This design was run with modified .lib files in place of the original ASAP7 PDK's. Gate delays, capacitances and power were changed (see the excerpt below), so these are not the results of the original ASAP7. The PDK's .lef, .gds and wire RC files are unchanged.

## src/rtl/dmem_arbiter.sv

```systemverilog
`default_nettype none
// ============================================================================
//  Module   : dmem_arbiter
//  Purpose  : Two-requester round-robin arbiter for the data port of the
//             shared instruction/data RAM. Requester 0 is the core load/store
//             unit, requester 1 the debug/program loader. At most one access
//             is granted per cycle. A requester may lock the port for atomic
//             read-modify-write sequences; the lock is forcibly released
//             after LOCK_TIMEOUT consecutive owned cycles. Read data is
//             registered and returned one cycle after the grant.
//  Ports    : clock, reset        - clock, asynchronous active-high reset
//             m{0,1}_req/we/addr/wdata/lock - requester inputs
//             m{0,1}_gnt          - combinational accept
//             m{0,1}_rvalid/rdata - registered read response
//             lock_timeout        - one-cycle pulse on forced lock release
//             wEn, d_address, d_write_data, d_read_data - RAM data port
//  Revision : 1.0 - initial release
// ============================================================================
module dmem_arbiter #(
    parameter int DATA_WIDTH   = 32,
    parameter int ADDR_WIDTH   = 16,
    parameter int LOCK_TIMEOUT = 16
) (
    input  logic                  clock,
    input  logic                  reset,
    input  logic                  m0_req,
    input  logic                  m0_we,
    input  logic [ADDR_WIDTH-1:0] m0_addr,
    input  logic [DATA_WIDTH-1:0] m0_wdata,
    input  logic                  m0_lock,
    input  logic                  m1_req,
    input  logic                  m1_we,
    input  logic [ADDR_WIDTH-1:0] m1_addr,
    input  logic [DATA_WIDTH-1:0] m1_wdata,
    input  logic                  m1_lock,
    output logic                  m0_gnt,
    output logic                  m1_gnt,
    output logic                  m0_rvalid,
    output logic                  m1_rvalid,
    output logic [DATA_WIDTH-1:0] m0_rdata,
    output logic [DATA_WIDTH-1:0] m1_rdata,
    output logic                  lock_timeout,
    output logic                  wEn,
    output logic [ADDR_WIDTH-1:0] d_address,
    output logic [DATA_WIDTH-1:0] d_write_data,
    input  logic [DATA_WIDTH-1:0] d_read_data
);

    localparam int         c_CNT_W   = $clog2(LOCK_TIMEOUT + 1);
    localparam logic [1:0] c_IDLE    = 2'd0;
    localparam logic [1:0] c_OWN0    = 2'd1;
    localparam logic [1:0] c_OWN1    = 2'd2;
    localparam logic [c_CNT_W-1:0] c_CNT_MAX = c_CNT_W'(LOCK_TIMEOUT);
    localparam logic [c_CNT_W-1:0] c_CNT_ONE = c_CNT_W'(1);

    logic [1:0]         r_state;
    logic [1:0]         w_next_state;
    logic               r_prio;
    logic [c_CNT_W-1:0] r_lock_cnt;
    logic               w_owned;
    logic               w_timeout;

    // ------------------------------------------------------------------
    // FSM: state register
    // ------------------------------------------------------------------
    always_ff @(posedge clock or posedge reset) begin
        if (reset) begin
            r_state <= c_IDLE;
        end else begin
            r_state <= w_next_state;
        end
    end

    assign w_owned   = (r_state == c_OWN0) || (r_state == c_OWN1);
    // The owner has used up its allowance; the grant of this cycle still
    // completes but ownership ends at the coming edge.
    assign w_timeout = w_owned && (r_lock_cnt == c_CNT_MAX);

    // ------------------------------------------------------------------
    // FSM: next-state logic
    // ------------------------------------------------------------------
    always_comb begin
        w_next_state = r_state;
        case (r_state)
            c_IDLE: begin
                if (m0_gnt && m0_lock) begin
                    w_next_state = c_OWN0;
                end else if (m1_gnt && m1_lock) begin
                    w_next_state = c_OWN1;
                end
            end
            c_OWN0: begin
                if (w_timeout || !m0_lock) begin
                    w_next_state = c_IDLE;
                end
            end
            c_OWN1: begin
                if (w_timeout || !m1_lock) begin
                    w_next_state = c_IDLE;
                end
            end
            default: w_next_state = c_IDLE;
        endcase
    end

    // ------------------------------------------------------------------
    // FSM: outputs (grants and RAM drive)
    // ------------------------------------------------------------------
    always_comb begin
        m0_gnt = 1'b0;
        m1_gnt = 1'b0;
        case (r_state)
            c_IDLE: begin
                if (m0_req && m1_req) begin
                    m0_gnt = ~r_prio;
                    m1_gnt = r_prio;
                end else begin
                    m0_gnt = m0_req;
                    m1_gnt = m1_req;
                end
            end
            // While locked the other requester is shut out even if the
            // owner is idle this cycle.
            c_OWN0:  m0_gnt = m0_req;
            c_OWN1:  m1_gnt = m1_req;
            default: ;
        endcase
        if (reset) begin
            m0_gnt = 1'b0;
            m1_gnt = 1'b0;
        end

        if (m1_gnt) begin
            wEn          = m1_we;
            d_address    = m1_addr;
            d_write_data = m1_wdata;
        end else begin
            // Requester 0 also drives the address/data bus when idle.
            wEn          = m0_gnt & m0_we;
            d_address    = m0_addr;
            d_write_data = m0_wdata;
        end
    end

    // ------------------------------------------------------------------
    // Round-robin pointer and lock counter
    // ------------------------------------------------------------------
    always_ff @(posedge clock or posedge reset) begin
        if (reset) begin
            r_prio       <= 1'b0;
            r_lock_cnt   <= '0;
            lock_timeout <= 1'b0;
        end else begin
            lock_timeout <= w_timeout;
            if (r_state == c_IDLE) begin
                // Loser of this arbitration is favoured next time.
                if (m0_gnt || m1_gnt) begin
                    r_prio <= m0_gnt;
                end
            end else if (w_timeout) begin
                r_prio <= (r_state == c_OWN0);
            end

            if (r_state == c_IDLE && w_next_state != c_IDLE) begin
                r_lock_cnt <= c_CNT_ONE;
            end else if (w_owned && w_next_state == r_state) begin
                r_lock_cnt <= r_lock_cnt + c_CNT_ONE;
            end else begin
                r_lock_cnt <= '0;
            end
        end
    end

    // ------------------------------------------------------------------
    // Read data capture: one-cycle latency, rdata held until next read
    // ------------------------------------------------------------------
    always_ff @(posedge clock or posedge reset) begin
        if (reset) begin
            m0_rvalid <= 1'b0;
            m1_rvalid <= 1'b0;
            m0_rdata  <= '0;
            m1_rdata  <= '0;
        end else begin
            m0_rvalid <= m0_gnt & ~m0_we;
            m1_rvalid <= m1_gnt & ~m1_we;
            if (m0_gnt && !m0_we) begin
                m0_rdata <= d_read_data;
            end
            if (m1_gnt && !m1_we) begin
                m1_rdata <= d_read_data;
            end
        end
    end

endmodule
`default_nettype wire
```

## config.mk

```make
export PLATFORM = asap7
export DESIGN_NAME = dmem_arbiter
export DESIGN_NICKNAME = d
export VERILOG_FILES = /design/src/rtl/dmem_arbiter.sv
export SDC_FILE = /design/constraint.sdc
export NUM_CORES = 1
export LEC_CHECK = 0
export ABC_CLOCK_PERIOD_IN_PS = 372
export BC_NLDM_LIB_FILES = /design/modified/asap7sc7p5t_AO_RVT_FF_nldm_211120.lib /design/modified/asap7sc7p5t_INVBUF_RVT_FF_nldm_220122.lib /design/modified/asap7sc7p5t_OA_RVT_FF_nldm_211120.lib /design/modified/asap7sc7p5t_SIMPLE_RVT_FF_nldm_211120.lib /design/modified/asap7sc7p5t_SEQ_RVT_FF_nldm_220123.lib
export BUFFER_PORTS_ARGS = -buffer_cell BUFx2_ASAP7_75t_R
export CORE_ASPECT_RATIO = 0.5
export CORE_MARGIN = 1.5
export CORE_UTILIZATION = 45
export CORNER = BC
export CTS_BUF_LIST = BUFx4_ASAP7_75t_R
export CTS_CLUSTER_DIAMETER = 8
export DETAILED_ROUTE_END_ITERATION = 8
export GPL_TIMING_DRIVEN = 0
export PLACE_DENSITY = 0.79
export SYNTH_ARGS = -nofsm -noshare
export SYNTH_HDL_FRONTEND = slang
export SYNTH_SLANG_ARGS = --single-unit
export TNS_END_PERCENT = 50
```

## constraint.sdc

```tcl
# times in ps, capacitances in fF
create_clock -name clock -period 372 [get_ports clock]
set_input_delay 74.4 -clock clock [delete_from_list [all_inputs] [get_ports clock]]
set_output_delay 74.4 -clock clock [all_outputs]
set_load 3 [all_outputs]
```

## asap7_excerpts/config.mk

```make
# From asap7/config.mk (excerpt)
# The design's config.mk overrides what is set with ?=.
export DONT_USE_CELLS          = *x1p*_ASAP7* *xp*_ASAP7*
export DONT_USE_CELLS          += SDF* ICG*
export PLACE_DENSITY ?= 0.60
export MIN_ROUTING_LAYER       ?= M2
export MIN_CLK_ROUTING_LAYER   ?= M4
export MAX_ROUTING_LAYER       ?= M7
```

## asap7_excerpts/tech.lef

```lef
# From asap7/lef/asap7_tech_1x_201209.lef (excerpt)
LAYER M1
  TYPE ROUTING ;
  DIRECTION VERTICAL ;
  PITCH 0.036 ;
  WIDTH 0.018 ;
END M1
LAYER M2
  TYPE ROUTING ;
  DIRECTION HORIZONTAL ;
  WIDTH 0.018 ;
  PITCH 0.045 0.036 ;
END M2
LAYER M3
  TYPE ROUTING ;
  DIRECTION VERTICAL ;
  PITCH 0.036 ;
  WIDTH 0.018 ;
END M3
LAYER M4
  TYPE ROUTING ;
  DIRECTION HORIZONTAL ;
  PITCH 0.048 ;
  WIDTH 0.024 ;
END M4
LAYER M5
  TYPE ROUTING ;
  DIRECTION VERTICAL ;
  PITCH 0.048 ;
  WIDTH 0.024 ;
END M5
LAYER M6
  TYPE ROUTING ;
  DIRECTION HORIZONTAL ;
  PITCH 0.064 ;
  WIDTH 0.032 ;
END M6
LAYER M7
  TYPE ROUTING ;
  DIRECTION VERTICAL ;
  PITCH 0.064 ;
  WIDTH 0.032 ;
  TYPE ROUTING ;
  DIRECTION VERTICAL ;
END M7
# From asap7/lef/asap7sc7p5t_28_R_1x_220121a.lef (excerpt)
SITE asap7sc7p5t
  CLASS CORE ;
  SIZE 0.054 BY 0.270 ;
END asap7sc7p5t
```

## asap7_excerpts/setRC.tcl

```tcl
# From asap7/setRC.tcl (excerpt)
# Resistance in kohm and capacitance in fF, per um of wire. Final timing uses extracted values instead.
set_layer_rc -layer M2 -resistance 4.62311E-02 -capacitance 1.84542E-01
set_layer_rc -layer M3 -resistance 3.63251E-02 -capacitance 1.53955E-01
set_layer_rc -layer M4 -resistance 2.03083E-02 -capacitance 1.89434E-01
set_layer_rc -layer M5 -resistance 1.93005E-02 -capacitance 1.71593E-01
set_layer_rc -layer M6 -resistance 1.18619E-02 -capacitance 1.76146E-01
set_layer_rc -layer M7 -resistance 1.25311E-02 -capacitance 1.47030E-01
set_wire_rc -signal -resistance 3.23151E-02 -capacitance 1.73323E-01
set_wire_rc -clock -resistance 5.13971E-02 -capacitance 1.44549E-01
```

## asap7_excerpts/modified/cells.lib

```liberty
/* modified .lib (not the original values) */
/* An excerpt, not the whole library; the values are the modified ones that the flow read. It holds,
   for a selection of cell families, the type with the most total area after synthesis of run 1. It
   also covers part of the worst setup path after layout of run 1. Some of that path's arcs have
   their delay table, with only the index points near the path's slews and loads. Of an arc's
   conditions, only those that set its delay on the path are kept. The other tables are samples, cut
   to their first index points. Units and nominal conditions, the same in each file, are given once.
   Other cells, attributes and tables are omitted. */
/* /design/modified/asap7sc7p5t_AO_RVT_FF_nldm_211120.lib (modified) */
library (asap7sc7p5t_AO_RVT_FF_nldm_211120) {
  delay_model : table_lookup;
  capacitive_load_unit (1,ff);
  leakage_power_unit : "1pW";
  time_unit : "1ps";
  voltage_unit : "1V";
  nom_voltage : 0.77;
  lu_table_template (delay_template_7x7_x1) {
    variable_1 : input_net_transition;
    variable_2 : total_output_net_capacitance;
  }
  cell (AO21x1_ASAP7_75t_R) {
    area : 0.08748;
    leakage_power () {
      value : 45.9285;
    }
    pin (Y) {
      direction : output;
      function : "(A1 * A2) + (B)";
      timing () {
        related_pin : "B";
        timing_sense : positive_unate;
        timing_type : combinational;
        when : "(!A1 * A2)";
        cell_rise (delay_template_7x7_x1) {
          index_1 ("5, 10, 20, 40");
          index_2 ("0.72, 1.44");
          values ( \
            "17.0659, 20.5882", \
            "19.5225, 22.9984", \
            "23.0229, 26.5708", \
            "27.7116, 31.2749" \
          );
        }
      }
    }
    pin (A1) {
      direction : input;
      capacitance : 0.545607;
      rise_capacitance : 0.545607;
      fall_capacitance : 0.538205;
    }
    pin (A2) {
      direction : input;
      capacitance : 0.558072;
      rise_capacitance : 0.558072;
      fall_capacitance : 0.557921;
    }
    pin (B) {
      direction : input;
      capacitance : 0.558327;
      rise_capacitance : 0.5516;
      fall_capacitance : 0.558327;
    }
  }
}
/* /design/modified/asap7sc7p5t_INVBUF_RVT_FF_nldm_220122.lib (modified) */
library (asap7sc7p5t_INVBUF_RVT_FF_nldm_211120) {
  lu_table_template (delay_template_7x7_x1) {
    variable_1 : input_net_transition;
    variable_2 : total_output_net_capacitance;
  }
  cell (BUFx2_ASAP7_75t_R) {
    area : 0.0729;
    leakage_power () {
      value : 79.1505;
    }
    pin (Y) {
      direction : output;
      function : "A";
    }
    pin (A) {
      direction : input;
      capacitance : 0.507797;
      rise_capacitance : 0.507797;
      fall_capacitance : 0.507501;
    }
  }
  cell (BUFx6f_ASAP7_75t_R) {
    area : 0.1458;
    pin (Y) {
      direction : output;
      function : "A";
      timing () {
        related_pin : "A";
        timing_sense : positive_unate;
        timing_type : combinational;
        cell_rise (delay_template_7x7_x1) {
          index_1 ("20, 40");
          index_2 ("2.88, 5.76");
          values ( \
            "18.5014, 20.5701", \
            "22.704, 24.8307" \
          );
        }
      }
    }
    pin (A) {
      direction : input;
      capacitance : 1.17318;
      rise_capacitance : 1.17318;
      fall_capacitance : 1.17007;
    }
  }
  cell (INVx1_ASAP7_75t_R) {
    area : 0.04374;
    leakage_power () {
      value : 17.2866;
    }
    pin (Y) {
      direction : output;
      function : "!A";
    }
    pin (A) {
      direction : input;
      capacitance : 0.670042;
      rise_capacitance : 0.670004;
      fall_capacitance : 0.670042;
    }
  }
  cell (INVx4_ASAP7_75t_R) {
    area : 0.08748;
    pin (Y) {
      direction : output;
      function : "!A";
      timing () {
        related_pin : "A";
        timing_sense : negative_unate;
        timing_type : combinational;
        cell_rise (delay_template_7x7_x1) {
          index_1 ("10, 20, 40, 80");
          index_2 ("5.76, 11.52");
          values ( \
            "9.18175, 13.3375", \
            "12.0408, 16.9339", \
            "15.9435, 22.531", \
            "21.4756, 30.2183" \
          );
        }
      }
    }
    pin (A) {
      direction : input;
      capacitance : 2.54143;
      rise_capacitance : 2.54143;
      fall_capacitance : 2.53782;
    }
  }
}
/* /design/modified/asap7sc7p5t_OA_RVT_FF_nldm_211120.lib (modified) */
library (asap7sc7p5t_OA_RVT_FF_nldm_211120) {
  lu_table_template (delay_template_7x7_x1) {
    variable_1 : input_net_transition;
    variable_2 : total_output_net_capacitance;
  }
  power_lut_template (power_template_7x7_x1) {
    variable_1 : input_transition_time;
    variable_2 : total_output_net_capacitance;
  }
  cell (OA21x2_ASAP7_75t_R) {
    area : 0.10206;
    leakage_power () {
      value : 63.9322;
    }
    pin (Y) {
      direction : output;
      function : "(A1 * B) + (A2 * B)";
      timing () {
        related_pin : "A1";
        timing_sense : positive_unate;
        timing_type : combinational;
        cell_rise (delay_template_7x7_x1) {
          index_1 ("5, 10, 20");
          index_2 ("1.44, 2.88, 5.76");
          values ( \
            "27.6152, 32.0833, 39.7367", \
            "30.1956, 34.6647, 42.3122", \
            "35.1428, 39.5659, 47.1978" \
          );
        }
      }
      internal_power () {
        related_pin : "B";
        when : "(!A1 * A2)";
        rise_power (power_template_7x7_x1) {
          index_1 ("5, 10, 20");
          index_2 ("1.44, 2.88, 5.76");
          values ( \
            "0.249843, 0.261405, 0.274289", \
            "0.243054, 0.253849, 0.267418", \
            "0.237581, 0.245306, 0.250064" \
          );
        }
      }
    }
    pin (A1) {
      direction : input;
      capacitance : 0.544154;
      rise_capacitance : 0.536906;
      fall_capacitance : 0.544154;
    }
    pin (A2) {
      direction : input;
      capacitance : 0.570671;
      rise_capacitance : 0.570671;
      fall_capacitance : 0.57061;
    }
    pin (B) {
      direction : input;
      capacitance : 0.559962;
      rise_capacitance : 0.559962;
      fall_capacitance : 0.553742;
    }
  }
}
/* /design/modified/asap7sc7p5t_SIMPLE_RVT_FF_nldm_211120.lib (modified) */
library (asap7sc7p5t_SIMPLE_RVT_FF_nldm_250407) {
  lu_table_template (delay_template_7x7) {
    variable_1 : input_net_transition;
    variable_2 : total_output_net_capacitance;
  }
  power_lut_template (power_template_7x7) {
    variable_1 : input_transition_time;
    variable_2 : total_output_net_capacitance;
  }
  cell (AND2x2_ASAP7_75t_R) {
    area : 0.08748;
    cell_leakage_power : 43.867;
    leakage_power () {
      value : 43.867;
    }
    pin (Y) {
      direction : output;
      function : "(A * B)";
      internal_power () {
        related_pin : "B";
        rise_power (power_template_7x7) {
          index_1 ("5, 10");
          index_2 ("1.44, 2.88");
          values ( \
            "0.825788, 0.853364", \
            "0.813301, 0.837405" \
          );
        }
      }
    }
    pin (A) {
      direction : input;
      capacitance : 0.571182;
      rise_capacitance : 0.571182;
      fall_capacitance : 0.559778;
    }
    pin (B) {
      direction : input;
      capacitance : 0.582781;
      rise_capacitance : 0.5819;
      fall_capacitance : 0.582781;
    }
  }
  cell (AND3x4_ASAP7_75t_R) {
    area : 0.20412;
    pin (Y) {
      direction : output;
      function : "(A * B * C)";
      timing () {
        related_pin : "B";
        timing_sense : positive_unate;
        timing_type : combinational;
        cell_fall (delay_template_7x7) {
          index_1 ("5, 10");
          index_2 ("2.88, 5.76");
          values ( \
            "35.2649, 39.972", \
            "38.4059, 43.1185" \
          );
        }
      }
    }
    pin (A) {
      direction : input;
      capacitance : 1.09611;
      rise_capacitance : 1.09406;
      fall_capacitance : 1.09611;
    }
    pin (B) {
      direction : input;
      capacitance : 1.05112;
      rise_capacitance : 1.05112;
      fall_capacitance : 1.01851;
    }
    pin (C) {
      direction : input;
      capacitance : 1.08695;
      rise_capacitance : 1.08695;
      fall_capacitance : 1.05323;
    }
  }
  cell (NAND2x1_ASAP7_75t_R) {
    area : 0.08748;
    cell_leakage_power : 37.2416;
    leakage_power () {
      value : 37.2416;
    }
    pin (Y) {
      direction : output;
      function : "(!A) + (!B)";
      timing () {
        related_pin : "A";
        timing_sense : negative_unate;
        timing_type : combinational;
        cell_rise (delay_template_7x7) {
          index_1 ("5, 10");
          index_2 ("0.72, 1.44, 2.88");
          values ( \
            "10.7018, 13.4649, 18.836", \
            "12.9637, 15.7433, 21.151" \
          );
        }
      }
    }
    pin (A) {
      direction : input;
      capacitance : 1.07898;
      rise_capacitance : 1.07898;
      fall_capacitance : 1.04531;
    }
    pin (B) {
      direction : input;
      capacitance : 1.08055;
      rise_capacitance : 1.07894;
      fall_capacitance : 1.08055;
    }
  }
  cell (NOR2x1_ASAP7_75t_R) {
    area : 0.08748;
    cell_leakage_power : 25.6888;
    leakage_power () {
      value : 25.6888;
    }
    pin (Y) {
      direction : output;
      function : "(!A * !B)";
      timing () {
        related_pin : "A";
        timing_sense : negative_unate;
        timing_type : combinational;
        cell_rise (delay_template_7x7) {
          index_1 ("5, 10");
          index_2 ("0.72, 1.44, 2.88");
          values ( \
            "7.82545, 10.0042, 14.2655", \
            "9.23107, 11.4793, 15.762" \
          );
        }
      }
    }
    pin (A) {
      direction : input;
      capacitance : 1.12212;
      rise_capacitance : 1.08433;
      fall_capacitance : 1.12212;
    }
    pin (B) {
      direction : input;
      capacitance : 1.13732;
      rise_capacitance : 1.13732;
      fall_capacitance : 1.1353;
    }
  }
  cell (OR2x2_ASAP7_75t_R) {
    area : 0.08748;
    cell_leakage_power : 77.9633;
    leakage_power () {
      value : 77.9633;
    }
    pin (Y) {
      direction : output;
      function : "(A) + (B)";
    }
    pin (A) {
      direction : input;
      capacitance : 0.574119;
      rise_capacitance : 0.561511;
      fall_capacitance : 0.574119;
    }
    pin (B) {
      direction : input;
      capacitance : 0.572042;
      rise_capacitance : 0.572042;
      fall_capacitance : 0.571471;
    }
  }
  cell (OR3x2_ASAP7_75t_R) {
    area : 0.10206;
    pin (Y) {
      direction : output;
      function : "(A) + (B) + (C)";
      timing () {
        related_pin : "B";
        timing_sense : positive_unate;
        timing_type : combinational;
        cell_fall (delay_template_7x7) {
          index_1 ("10, 20");
          index_2 ("5.76, 11.52");
          values ( \
            "36.1938, 44.998", \
            "38.6797, 47.4841" \
          );
        }
      }
    }
    pin (A) {
      direction : input;
      capacitance : 0.654571;
      rise_capacitance : 0.654571;
      fall_capacitance : 0.653536;
    }
    pin (B) {
      direction : input;
      capacitance : 0.613134;
      rise_capacitance : 0.601292;
      fall_capacitance : 0.613134;
    }
    pin (C) {
      direction : input;
      capacitance : 0.643408;
      rise_capacitance : 0.630368;
      fall_capacitance : 0.643408;
    }
  }
  cell (TIEHIx1_ASAP7_75t_R) {
    area : 0.04374;
    cell_leakage_power : 0.492962;
    leakage_power () {
      value : 0.492962;
    }
    pin (H) {
      direction : output;
      function : "1";
    }
  }
  cell (XOR2x2_ASAP7_75t_R) {
    area : 0.16038;
    cell_leakage_power : 80.4372;
    leakage_power () {
      value : 80.4372;
    }
    pin (Y) {
      direction : output;
      function : "(A * !B) + (!A * B)";
      timing () {
        related_pin : "A";
        timing_sense : non_unate;
        timing_type : combinational;
        cell_rise (delay_template_7x7) {
          index_1 ("5, 10");
          index_2 ("1.44, 2.88, 5.76");
          values ( \
            "38.0229, 42.2783, 49.5223", \
            "40.4381, 44.7003, 51.9429" \
          );
        }
      }
    }
    pin (A) {
      direction : input;
      capacitance : 0.726953;
      rise_capacitance : 0.670665;
      fall_capacitance : 0.726953;
    }
    pin (B) {
      direction : input;
      capacitance : 0.78967;
      rise_capacitance : 0.78967;
      fall_capacitance : 0.784896;
    }
  }
}
/* /design/modified/asap7sc7p5t_SEQ_RVT_FF_nldm_220123.lib (modified) */
library (asap7sc7p5t_SEQ_RVT_FF_nldm_220123) {
  lu_table_template (delay_template_7x7) {
    variable_1 : input_net_transition;
    variable_2 : total_output_net_capacitance;
  }
  power_lut_template (passive_power_template_7x1) {
    variable_1 : input_transition_time;
  }
  cell (DFFASRHQNx1_ASAP7_75t_R) {
    area : 0.37908;
    leakage_power () {
      value : 93.4288;
    }
    pin (QN) {
      direction : output;
      function : "IQN";
      timing () {
        related_pin : "CLK";
        timing_sense : non_unate;
        timing_type : rising_edge;
        cell_fall (delay_template_7x7) {
          index_1 ("5, 10, 20");
          index_2 ("0.72, 1.44");
          values ( \
            "52.5923, 58.2346", \
            "54.7986, 60.4482", \
            "58.8338, 64.4744" \
          );
        }
      }
    }
    pin (CLK) {
      direction : input;
      capacitance : 0.392459;
      rise_capacitance : 0.392459;
      fall_capacitance : 0.392307;
      internal_power () {
        when : "(!D * !RESETN * !SETN * !QN)";
        rise_power (passive_power_template_7x1) {
          index_1 ("5, 10");
          values ( \
            "0.545235, 0.537346" \
          );
        }
      }
    }
    pin (D) {
      direction : input;
      capacitance : 0.486275;
      rise_capacitance : 0.486275;
      fall_capacitance : 0.483999;
    }
    pin (RESETN) {
      direction : input;
      capacitance : 0.626269;
      rise_capacitance : 0.626269;
      fall_capacitance : 0.624236;
    }
    pin (SETN) {
      direction : input;
      capacitance : 0.908279;
      rise_capacitance : 0.906446;
      fall_capacitance : 0.908279;
    }
    ff (IQN,IQNN) {
      clear : "!SETN";
      clocked_on : "CLK";
      next_state : "!D";
      preset : "!RESETN";
    }
  }
}
```

Results with the modified .lib:
* Use of the excerpt's cells after synthesis of run 1
Cells by type:
- DFFASRHQNx1 | number 75, area of all instances 28.431 um^2
- OA21x2 | number 67, area of all instances 6.838 um^2
- AND2x2 | number 52, area of all instances 4.549 um^2
- AO21x1 | number 50, area of all instances 4.374 um^2
- INVx1 | number 75, area of all instances 3.280 um^2
- OR2x2 | number 35, area of all instances 3.062 um^2
- BUFx2 | number 18, area of all instances 1.312 um^2
- NAND2x1 | number 6, area of all instances 0.525 um^2
- XOR2x2 | number 3, area of all instances 0.481 um^2
- BUFx6f | number 3, area of all instances 0.437 um^2
- NOR2x1 | number 2, area of all instances 0.175 um^2
- OR3x2 | number 1, area of all instances 0.102 um^2
- TIEHIx1 | number 1, area of all instances 0.044 um^2
- types not in the excerpt (19) | number 66, area of all instances 6.721 um^2
- all cells | number 454, area of all instances 60.332 um^2

* Worst setup path after layout of run 1, arc by arc
Loads are pin plus wire capacitance. Wire resistance can move a delay away from a plain table lookup.
Start of the path: kind register to output, clock arrival at the launching flip-flop 54.4 ps
Arcs:
- DFFASRHQNx1 | timing arc CLK->QN, edges rise->fall, wire delay to the input 0.0 ps, input slew 18.7 ps, load 1.22 fF, arc delay 62.1 ps
- BUFx6f | timing arc A->Y, edges fall->fall, wire delay to the input 0.1 ps, input slew 25.2 ps, load 1.92 fF, arc delay 20.6 ps
- AND3x4 | timing arc B->Y, edges fall->fall, wire delay to the input 0.2 ps, input slew 6.8 ps, load 1.30 fF, arc delay 33.8 ps
- OR3x2 | timing arc B->Y, edges fall->fall, wire delay to the input 0.1 ps, input slew 12.9 ps, load 6.42 fF, arc delay 37.6 ps
- INVx4 | timing arc A->Y, edges fall->rise, wire delay to the input 0.4 ps, input slew 26.0 ps, load 8.95 fF, arc delay 15.7 ps
- BUFx6f | timing arc A->Y, edges rise->rise, wire delay to the input 1.0 ps, input slew 22.4 ps, load 5.55 fF, arc delay 20.7 ps
- AND2x2 | timing arc B->Y, edges rise->rise, wire delay to the input 0.3 ps, input slew 11.5 ps, load 1.36 fF, arc delay 30.7 ps
- AO21x1 | timing arc B->Y, edges rise->rise, wire delay to the input 0.2 ps, input slew 15.4 ps, load 0.63 fF, arc delay 20.9 ps
- BUFx3 | timing arc A->Y, edges rise->rise, wire delay to the input 0.0 ps, input slew 12.4 ps, load 3.20 fF, arc delay 18.9 ps
At the end point: arrival time 318.2 ps, required time 297.6 ps, slack -20.6 ps

Results with the modified .lib:
==> summary by stage, run 1 <==
Setup path
The critical-path cell with the highest stage delay is DFFASRHQNx1. For the worst setup path, the data required time is 298 ps. For this run, the slowest stage of the critical path takes 62 ps. In this run the worst path has a maximum fanout of 6.

At the worst endpoint, the arrival time is 318 ps. The depth of the worst register-to-register path is 7. The dominant cell type by count on the critical path is BUFx6f. The worst setup path category is flop to output pin.

STA classifies the critical path endpoint as an output pin. Among cell families on the critical path, the largest total delay comes from simple AND/OR/NAND/NOR gates. The endpoint identified for the worst register-to-register timing path is m1_rdata[24]. The critical path starts at r_state[1].

The signal on the critical path passes through BUFx6f, AND3x4, OR3x2, INVx4, BUFx6f, AND2x2, AO21x1, BUFx3. In this run the critical register-to-register path is launched from r_state[1]. The critical path buffer and inverter count is 4.

Across all register-to-register paths, the minimum setup slack is 74 ps. The startpoint kind of the worst setup timing path is a flop.

Logic synthesis
Of the total synthesized cell area, the portion taken by XOR and XNOR cells is 1.06%. The combinational family with the most area after synthesis is simple AND/OR/NAND/NOR gates. The register bit count reported by yosys is 75. The number of different library cells used by synthesis comes to 32.

The most area-hungry cell type in the Yosys netlist is DFFASRHQNx1. The cell count after synthesis is 454. The sequential cell area fraction in the yosys report is 47.1%.

For this run, the number of Yosys warnings is 1. In the post-synthesis netlist, the biggest area contributors are DFFASRHQNx1 47%, OA21x2 11%, AND2x2 7.5%. Summing the areas of all and, or, nand and nor instances in the mapped netlist gives 21.2% of the synthesized area.

Dividing the synthesized area by the synthesized cell count gives 0.133 µm². Summing the areas of all fa, ha and maj instances in the mapped netlist gives 0% of the synthesized area. The netlist area before placement is 60.3 µm². The synthesized netlist devotes 20.6% of its cell area to compound gates. The area share of the leading cell type in the synthesized netlist is 47.1%.

STA
At the pin with the least slew margin, the transition time is 222 ps. The final critical path takes up 106% of the cycle. Setup violations remaining at the end of the flow were counted as 49. The minimum setup slack in the final design is -20.6 ps. The maximum clock frequency is 2550 MHz. The worst hold slack across all endpoints is 49.0 ps. The routed design could run at a clock period as short as 393 ps. The final-report max-slew violation count is 0. Setup repair after global routing could not meet its margin everywhere.

The worst pin sits at a relative slew slack of 30.7%. Across the routed clock network, the largest skew measured is 2.93 ps. The total count of hold-check failures in the final report is 0.

Drt
The first detailed-routing pass ran for 2 iterations. Detailed routing placed a total of 865 µm of wire on M3. The routed length on M2 is 646 µm. The aggregate routed wire length is 1930 µm.

The count of nets left with antenna violations once routing finished came out at 0. The violation count after the first detailed-route iteration is 147. Using the TritonRoute via totals, the vias-per-cell ratio works out to 6.55. After detailed routing, the number of remaining DRC violations is 0. The total via count in the routed design is 5,680.

The wire length per cell is 2.22 µm. The routed design uses 243 µm of M4 wire.

Hold path
The class of the tightest hold or removal check is primary input to flop. The startpoint identified for the worst hold timing path is d_read_data[15]. The path with the worst hold slack has its endpoint at m1_rdata[15]. The worst hold path cell count is 3.

Power and ir drop
The design draws 1.48 mW. In this run the power density over the cells is 16,500 nW/µm². The peak ir drop on the vdd network is 4.10 mV.

The leakage power is 34.8 nW.

Place
The congestion estimate from routability-driven global placement came to 0.575. In this run the tool buffered the top-level ports with 252 buffer cells. Summing all placed instances gives a cell area of 83.6 µm². The worst setup slack after placement is -25.5 ps. Summed over all nets, the half-perimeter wirelength after detailed placement is 1480 µm.

GRT
The pin count of the biggest net entering global routing is 78. The sum of overflow across all layers after global routing is 0. The wire length of the first global-routing pass is 2800 µm. The via count of the first global-routing pass was 5,256. In the global route stage, overall resource usage came out at 10.2%.

CTS
The H-tree depth reported by CTS is 3. The number of clock buffers added by TritonCTS is 9. The post-cts hold buffer count is 0. No sink is reached through more buffers than the 2 on the longest clock path. The total clock sinks is 75.

At the later pin of the worst-skew pair, clock insertion delay measures 55 ps. The clock slew at the register clock pins of the worst setup and hold paths is 20 ps. TritonCTS built the clock tree. The cell at the root of the clock tree is BUFx4.

Final layout
The most common cell after layout, fill and taps aside is BUFx2. The share of final-layout standard cells stronger than drive strength 1 is 59.5%. The final antenna diode count is 0. The top cell types in the final layout, fill and taps aside, are 217 x BUFx2, 77 x INVx1, 75 x DFFASRHQNx1, 75 x TIEHIx1, 67 x OA21x2. The number of nets at the end of the flow is 940.

At the end of the flow the core is filled with cells to 70.1%. Once layout is done, the placed cells without fillers occupy 89.8 µm². The area growth from synthesis to layout is 48.8%. The layout has 697 filler cells.

Die
The y dimension of the die is 11.2 µm. In this run the count of I/O pins placed on the die edge is 254. The total number of placement rows is 29.

The floorplan step defined a die boundary enclosing 217 µm². The initial utilization of the core area, before any placement, comes to 47.1%. In this run the standard cell core region covers 128 µm². The die extent in x is 19.4 µm.

Outcome
The checks that failed: negative setup slack. The run finished, with violations left.

Job
The tool flagged a number of max-cap violations equal to 0.
==> worst max path at each step <==
stage                     cells after the start               end  slack (ps)
after global routing                          8  d_write_data[26]         -30
after detailed placement                      5     r_lock_cnt[1]         -26
after floorplan                               4     r_lock_cnt[1]          31
final                                         8  d_write_data[26]         -21
after global placement                        5     r_lock_cnt[2]         -26
after CTS                                     8     d_address[11]         -19
==> worst min-delay path: stages <==
cell    delay [ps]
BUFx2           13
OR2x2           17
OA21x2          19
==> Yosys cell counts, drive strengths merged <==
| library cell | instances |
|---|---|
| BUF | 29 |
| OA211 | 1 |
| OA21 | 67 |
| DFFASRHQN | 75 |
| AND4 | 7 |
| INV | 77 |
| AO31 | 1 |
| AO221 | 1 |
| AO32 | 1 |
| AO22 | 1 |
| AND3 | 3 |
| OR2 | 35 |
| XOR2 | 3 |
| OR4 | 1 |
| OR5 | 1 |
| TIEHI | 1 |
| OAI21 | 2 |
| AND2 | 53 |
| NAND2 | 6 |
| AO21 | 50 |
| OR3 | 35 |
| NOR2 | 2 |
| XNOR2 | 1 |
| AO211 | 1 |
==> registers in the layout (all words and copies together), names as in the netlist <==
signal        flops
m1_rvalid         1
m1_rdata         32
lock_timeout      1
r_prio            1
r_state           2
r_lock_cnt        5
m0_rvalid         1
m0_rdata         32
==> where the power goes <==
group | internal (mW) | switching (mW)
Sequential | 0.651 | 0.0281
Clock | 0.0797 | 0.0933
Combinational | 0.356 | 0.276
Total | 1.09 | 0.398
==> repair_timing <==
action | CTS | global route
setup buffers | 5 | 2
pin swaps | 14 | 21
endpoints found under the setup margin | 49 | 49
cloned | 6 | 0
gates resized for setup | 92 | 25
==> logic make-up (layout without fill, tap and decap cells) <==
family / after synthesis / in the layout
AO/OA/AOI/OAI: 125 / 125
XOR/XNOR: 4 / 4
buffers and inverters: 106 / 387
flip-flops: 75 / 75
other: 1 / 75
AND/OR/NAND/NOR: 143 / 143
==> through the flow <==
step / cells / setup TNS [ps]
finish: 867 / -739
global route: 867 / -1240
CTS: 865 / -800
detailed placement: 838 / -105
global placement: 838 / -109
floorplan: 528 / 0
==> cell type report <==
class / instances / area, µm² / share of cell area (%)
Buffer: 29 / 2.83 / 3.15
Timing Repair inverter: 1 / 0.0729 / 0.0812
Timing Repair Buffer: 264 / 20.5 / 22.8
Multi-Input combinational cell: 272 / 28.2 / 31.4
Clock inverter: 7 / 0.452 / 0.504
Clock buffer: 9 / 0.919 / 1.02
Tie cell: 75 / 3.28 / 3.65
Inverter: 77 / 3.43 / 3.82
Sequential cell: 75 / 28.4 / 31.7
Tap cell: 58 / 1.69 / 1.88
==> metal layers <==
metal  vias up  GRT usage, %  part of all wire (%)
M1        2073             -                     -
M2        2975          21.6                    34
M3         487          19.7                    45
M4         145          3.53                    13
M5           0          5.15                   8.9
M6           0             0                     0
M7           -             0                     0
Power figures use the tool's default switching activity.
==> run 2: changes to the inputs <==
- ABC_CLOCK_PERIOD_IN_PS: 372 -> 335
- CORE_UTILIZATION: 45 -> 43
- clock period: 372 -> 335 ps (I/O delays scaled with it)
Results with the modified .lib:
==> run 2 against run 1 <==
Compared with the run above: the flow still finishes with violations (negative setup slack); critical endpoint unchanged; largest cell class unchanged; die area up 3.7%; hold slack worse by 17 ps; sequential cell count unchanged; sequential share of layout area up 0.67 points; highest routed layer unchanged; final area down 2.1%.
==> summary by stage, run 2 (synthesis gave the netlist of run 1 again) <==
GRT
The via count of the first global-routing pass came to 5,101. The first global-routing pass estimated 2740 µm of wire. Across every metal layer, demand over resource in global routing totals 9.70%.

Summed over all layers, the global routing overflow is 0. The pin count of the biggest net entering global routing is 78.

Die
For this configuration, the core starts out at a cell density of 44.6%. The overall die area is 225 µm². The die extent in x is 19.8 µm. The floorplan step defined a core boundary enclosing 135 µm². For this design the top-level I/O count stands at 254. The floorplan has 30 rows.

The die is 11.4 µm tall.

Drt
Summing over every cut layer, the via total after detailed routing is 5,549. The number of antenna-violating nets in the routed design is 0. Dividing the detail-routed wire length by the instance count gives 2.16 µm. Wires add up to 1870 µm. The violation count after the first detailed-route iteration is 78.

Dividing the detail-routed via count by the number of cells gives 6.42. The first-pass iteration count of the detailed router is 4. The total DRC errors in the routed layout is 0.

Setup path
The worst setup path is captured at an output pin. The critical path goes through BUFx6f, AND3x4, OR3x2, INVx2, BUFx6f, AND2x2, AO21x1, BUFx3. At the worst endpoint, the required time is 268 ps.

The dominant cell type by count on the critical path is BUFx6f. In this run the worst path has a maximum fanout of 5. For this run, the slowest stage of the critical path takes 62 ps. The critical-path cell with the highest stage delay is DFFASRHQNx1. The startpoint kind of the worst setup timing path is a flop. The arrival time at the worst endpoint is 320 ps. The worst setup path is of the flop to output pin kind.

CTS
For the worst-skew pair, the clock arrives at the later sink with an insertion delay of 55 ps. Clock-pin slew was measured on the worst setup and hold paths at 19 ps. The number of clock buffers inserted by TritonCTS is 9.

The root buffer cell chosen for the clock tree is BUFx4. The total clock sinks is 75. In this run, post-CTS hold repair placed 0 buffers. The H-tree depth reported by CTS is 3. The clock tree from TritonCTS is built.

The buffer depth of the longest clock path is 2.

STA
The final critical delay including setup and external delays is 387 ps. At the pin with the least slew margin, the transition time is 182 ps. After layout, the worst path uses 115% of the clock period. The total count of hold-check failures in the final report came to 0.

The worst-case clock skew is 3.00 ps. The final-report max-slew violation count is 0. The maximum clock frequency is 2590 MHz. The number of setup violations in the final report is 50. The worst pin sits at a relative slew slack of 43.1%.

The minimum setup slack in the final design is -51.6 ps. Setup repair after global routing could not meet its margin everywhere.

Hold path
In this run the worst hold path is classified as primary input to async pin.

Power and ir drop
The completed layout was analyzed and its total power is 1.64 mW. The clock network power share is 12.3%. The analysis attributes to net switching a power of 0.433 mW. In this run, the combinational gates consume 41.8% of the power. Across the VDD grid, the largest voltage drop is 4.97 mV. The leakage power is 33.5 nW. Power spread over the standard cell area amounts to 18,700 nW/µm². The switching share of power is 26.4%. Internal power comes to 1.21 mW. The sequential group share of total power is 45.9%.

Place
The placed instances occupy a cell area of 83.7 µm². The placed wire-length estimate is 1480 µm. Routability-driven placement finished with a final weighted congestion of 0.564. The count of buffers added on input and output ports is 252.

Final layout
From synthesis to final layout, the design area changed by 45.7%. The most common cell after layout, fill and taps aside is BUFx2. The final antenna diode count is 0. The largest registers in the layout are m0_rdata x32, m1_rdata x32, r_lock_cnt x5. In the final layout, the share of cells above drive strength 1 is 59.5%. The number of nets at the end of the flow is 936. The top cell types in the final layout, fill and taps aside, are 225 x BUFx2, 75 x INVx1, 75 x DFFASRHQNx1, 75 x TIEHIx1, 67 x OA21x2.

The total non-filler cell area in the finished layout is 87.9 µm². The final standard cell utilization of the core is 65.0%.

Job
The reported max-cap violation count is 0.

Outcome
The flow ran to the end, but the final reports show violations. The final reports fail on negative setup slack.
[run 2: cell types whose count changed in the layout (fill, tap and decap cells not counted), sizes merged]
cell	delta
BUF	-2
INV	-2
[run 2: final cells by class]
| cell class | count | area (µm²) |
|---|---|---|
| Buffer | 29 | 3.02 |
| Clock buffer | 11 | 1.12 |
| Timing Repair inverter | 1 | 0.0583 |
| Tap cell | 60 | 1.75 |
| Sequential cell | 75 | 28.4 |
| Clock inverter | 5 | 0.306 |
| Fill cell | 748 | 47.3 |
| Tie cell | 75 | 3.28 |
| Multi-Input combinational cell | 272 | 26.6 |
| Timing Repair Buffer | 260 | 19.9 |
| Inverter | 77 | 3.46 |
[run 2: worst paths after layout]
| kind | end | slack [ps] | cells past startpoint | startpoint |
|---|---|---|---|---|
| setup / recovery | d_write_data[26] | -52 | 8 | r_state[1] |
| min in group clock | m1_rdata[6] | 41 | 3 | d_read_data[6] |
| hold / removal | m0_rdata[3] | 32 | 2 | reset |
| setup reg to reg | m1_rdata[5] | 34 | 7 | r_state[1] |
| hold reg to reg | m1_rdata[29] | 74 | 2 | m1_rdata[29] |
| max in group asynchronous | m0_rdata[2] | 246 | 2 | reset |
[run 2: per-layer routing]
layer  share of wire (%)  GRT usage, %  up-vias  routed length (µm)
M6                     0             0        0                   0
M1                     -             -     2065                   -
M3                    45          19.0      442                 833
M4                    12          3.99      147                 222
M7                     0             0        -                   0
M2                    35          20.0     2895                 653
M5                   8.7          4.66        0                 162
[run 2: power by group through the flow]
| stage | sequential (mW) | clock [mW] | combinational (mW) |
|---|---|---|---|
| after CTS | 0.754 | 0.203 | 0.682 |
| final | 0.753 | 0.202 | 0.685 |
| after detailed placement | 0.770 | 0 | 0.652 |
| after floorplan | 0.766 | 0 | 0.419 |
| after global routing | 0.757 | 0.213 | 0.712 |
| after global placement | 0.769 | 0 | 0.649 |
[run 2: metrics by stage]
stage | instances | setup slack (ps) | hold slack (ps) | setup TNS [ps]
final | 865 | -51.6 | 31.6 | -2347
after global placement | 840 | -55.0 | 73.5 | -333
after floorplan | 528 | 1.07 | 77.5 | 0
after CTS | 862 | -50.1 | 39.4 | -2293
after detailed placement | 840 | -57.0 | 73.7 | -430
after global routing | 865 | -63.5 | 36.7 | -2924
[run 2: repair_timing]
action                     4_1_cts  5_1_grt
pin swaps                        9        5
setup endpoints to repair       53       51
gates resized for setup         64       15
setup buffers                    4        0
cloned                           2        3
[run 2: critical path: cells and delay by family, from the launching register on]
family | cells | cell delay [ps]
buf+inv | 4 | 78
compound gates | 1 | 22
simple gates | 3 | 100
flops | 1 | 62
==> run 3: changes to the inputs <==
- CORE_UTILIZATION: 43 -> 40
- PLACE_DENSITY: 0.79 -> 0.75
Results with the modified .lib:
==> run 3 against run 2 <==
Compared with the run above: the run still ends with negative setup slack unresolved; die area is 5.9% higher; hold slack better by 2.4 ps; final cell count stayed put; clock power is 4% lower; sequential power hardly changed; routed wire length is 1.9% lower; combinational power is 0.7% lower; power is 0.92% lower; global-route usage is 0.62 points lower; sequential share of layout area is 0.18 points higher; non-clock buffer count is 1 lower.
==> summary by stage, run 3 (synthesis gave the netlist of run 1 again) <==
Final layout
The library cell used most frequently in the layout, excluding fill and tap cells, is BUFx2. The largest registers in the layout are m0_rdata x32, m1_rdata x32, r_lock_cnt x5. After filler insertion, the fill cell instance count of the layout stands at 814. The finished layout holds 865 standard cells, fillers aside.

The area growth from synthesis to layout is 44.9%. 0 antenna diodes ended up in the layout. For this run, the post-layout net count is 934. Once layout is done, the placed cells without fillers occupy 87.4 µm².

Summing all flip-flop and latch instances after layout gives 28.4 µm². Leaving out fill and tap cells, the most frequent cells in the layout are 222 x BUFx2, 76 x INVx1, 75 x DFFASRHQNx1, 75 x TIEHIx1, 67 x OA21x2. Summing all multi-input logic gate instances after layout gives 26.5 µm². The share of final-layout standard cells stronger than drive strength 1 is 59.3%. Measured on the finished design, the core utilization comes to 60.3%.

Setup path
The worst setup path is of the flop to output pin kind. The worst flop-to-flop path startpoint is r_state[1]. On the worst path, the slowest cell contributes a delay of 62 ps.

The top cell family by delay on the critical path is simple AND/OR/NAND/NOR gates. The critical path buffer and inverter count is 4. The data required time of the worst path is 268 ps.

STA puts the critical path data arrival time at 317 ps. Traced cell by cell, the critical path runs through BUFx6f, AND3x4, OR3x2, INVx4, BUFx3, AND2x2, AO21x1, BUFx2. STA classifies the critical path endpoint as an output pin. The startpoint kind of the worst setup timing path is a flop. Of all nets on the critical path, the largest fanout is 7. The most critical setup path has its startpoint at r_state[1]. The critical-path cell with the highest stage delay is DFFASRHQNx1.

STA
The worst hold slack across all endpoints is 34.0 ps. Setup repair after global routing could not meet its margin everywhere. Counting I/O delays and the setup requirement, the final critical path takes 384 ps.

Static timing analysis puts the maximum clock frequency at 2600 MHz. Between clock sinks in the finished design, the worst skew comes to 2.70 ps. Once routing completed, OpenROAD measured the worst setup slack at -49.4 ps. The total count of hold-check failures in the final report is 0. The final-report max-slew violation count is 0. The final worst-path cycle share is 115%.

The total negative setup slack is -2227 ps. At the pin with the least slew margin, the transition time is 171 ps. Setup violations remaining at the end of the flow were counted as 50. The relative slew slack is 46.6%.

Drt
In this run, the number of DRC markers left after iteration 0 of detailed routing was 88. The first-pass iteration count of the detailed router is 4. Summed over all layers, the routed wires come to 1840 µm. The total via count in the routed design is 5,472. The total DRC errors in the routed layout is 0. The mean number of vias per cell is 6.33. After detailed routing, the average wire length per cell comes to 2.12 µm.

The number of antenna-violating nets in the routed design is 0.

CTS
The number of clock buffers added by TritonCTS is 9. The cell at the root of the clock tree is BUFx4. The H-tree depth reported by CTS is 3. Counting every sink on the clock net gives 75. Clock-pin slew was measured on the worst setup and hold paths at 19 ps. The later pin in the worst-skew pair is clocked with a latency of 55 ps. The clock tree from TritonCTS is built. Hold repair after CTS inserted 0 buffers. The buffer depth of the longest clock path is 2.

Place
After detailed placement, the design holds a cell count of 842. The total cell area at the placement stage is 83.7 µm². Port buffering added 252 buffers. The congestion estimate from routability-driven global placement came to 0.603.

The placed wire-length estimate is 1490 µm.

Power and ir drop
The leakage power is 33.1 nW. Power spread over the standard cell area amounts to 18,600 nW/µm². The peak ir drop on the vdd network is 4.52 mV.

Die
The floorplan step set the die width to 20.4 µm. The overall die area is 238 µm². The total number of placement rows is 31.

The core footprint is 145 µm². In this run the count of I/O pins placed on the die edge is 254. For this configuration, the core starts out at a cell density of 41.6%.

In this run the vertical extent of the chip is 11.7 µm.

GRT
The first global-routing pass estimated 2750 µm of wire. The via count of the first global-routing pass came to 5,115. The pin count of the biggest net entering global routing is 78.

The sum of overflow across all layers after global routing is 0. The aggregate global-route resource usage is 9.08%.

Outcome
The final reports fail on negative setup slack. The run finished, with violations left.

Job
The reported max-cap violation count is 0.

Hold path
The class of the tightest hold or removal check is primary input to async pin.
## run 3: cell count changes in the layout (fill, tap and decap cells not counted), moves of 2 or more
cell,previous run,this run
AND2x2,42,44
BUFx2,225,222
BUFx3,52,57
AND2x4,11,9
## run 3: worst paths after layout
kind                                         end  slack [ps]  cells past startpoint
worst max-delay path            d_write_data[28]         -49                      8
worst max register to register       m1_rdata[8]          37                      7
worst min register to register      m1_rdata[30]          74                      2
max in group asynchronous           m0_rdata[20]         246                      2
worst min-delay path                 m0_rdata[1]          34                      2
min in group clock                  m1_rdata[19]          42                      3
## run 3: per-stage QoR
| step | setup slack (ps) | power [mW] |
|---|---|---|
| final | -49.4 | 1.63 |
| after global routing | -60.2 | 1.67 |
| after CTS | -50.2 | 1.63 |
| after detailed placement | -55.8 | 1.42 |
| after global placement | -56.6 | 1.42 |
| after floorplan | 1.07 | 1.18 |
## run 3: per-layer routing
metal / vias to the layer above / wire [µm] / share of wire, % / track usage (%)
M7: - / 0 / 0 / 0
M6: 0 / 0 / 0 / 0
M5: 0 / 164 / 8.9 / 4.62
M4: 156 / 230 / 13 / 3.77
M3: 450 / 795 / 43 / 17.3
M2: 2805 / 644 / 35 / 19.1
M1: 2061 / - / - / -
## run 3: cell type report
class | instances | share of cell area (%)
plain buffers | 29 | 3.32
clock inverters | 6 | 0.400
inverters | 77 | 3.95
repair buffers | 259 | 22.5
well taps | 62 | 2.07
multi-input cells | 272 | 30.3
flip-flops and latches | 75 | 32.5
clock buffers | 10 | 1.17
tie cells | 75 | 3.75
## run 3: report_power, final
part | internal (mW) | switching, mW
registers | 0.723 | 0.0304
clock network | 0.0943 | 0.0983
logic | 0.380 | 0.300
total | 1.20 | 0.428
## run 3: timing repair
action	CTS	global route
setup buffers	5	0
gates resized for setup	65	7
pin swaps	7	4
cloned	2	0
setup endpoints to repair	51	54
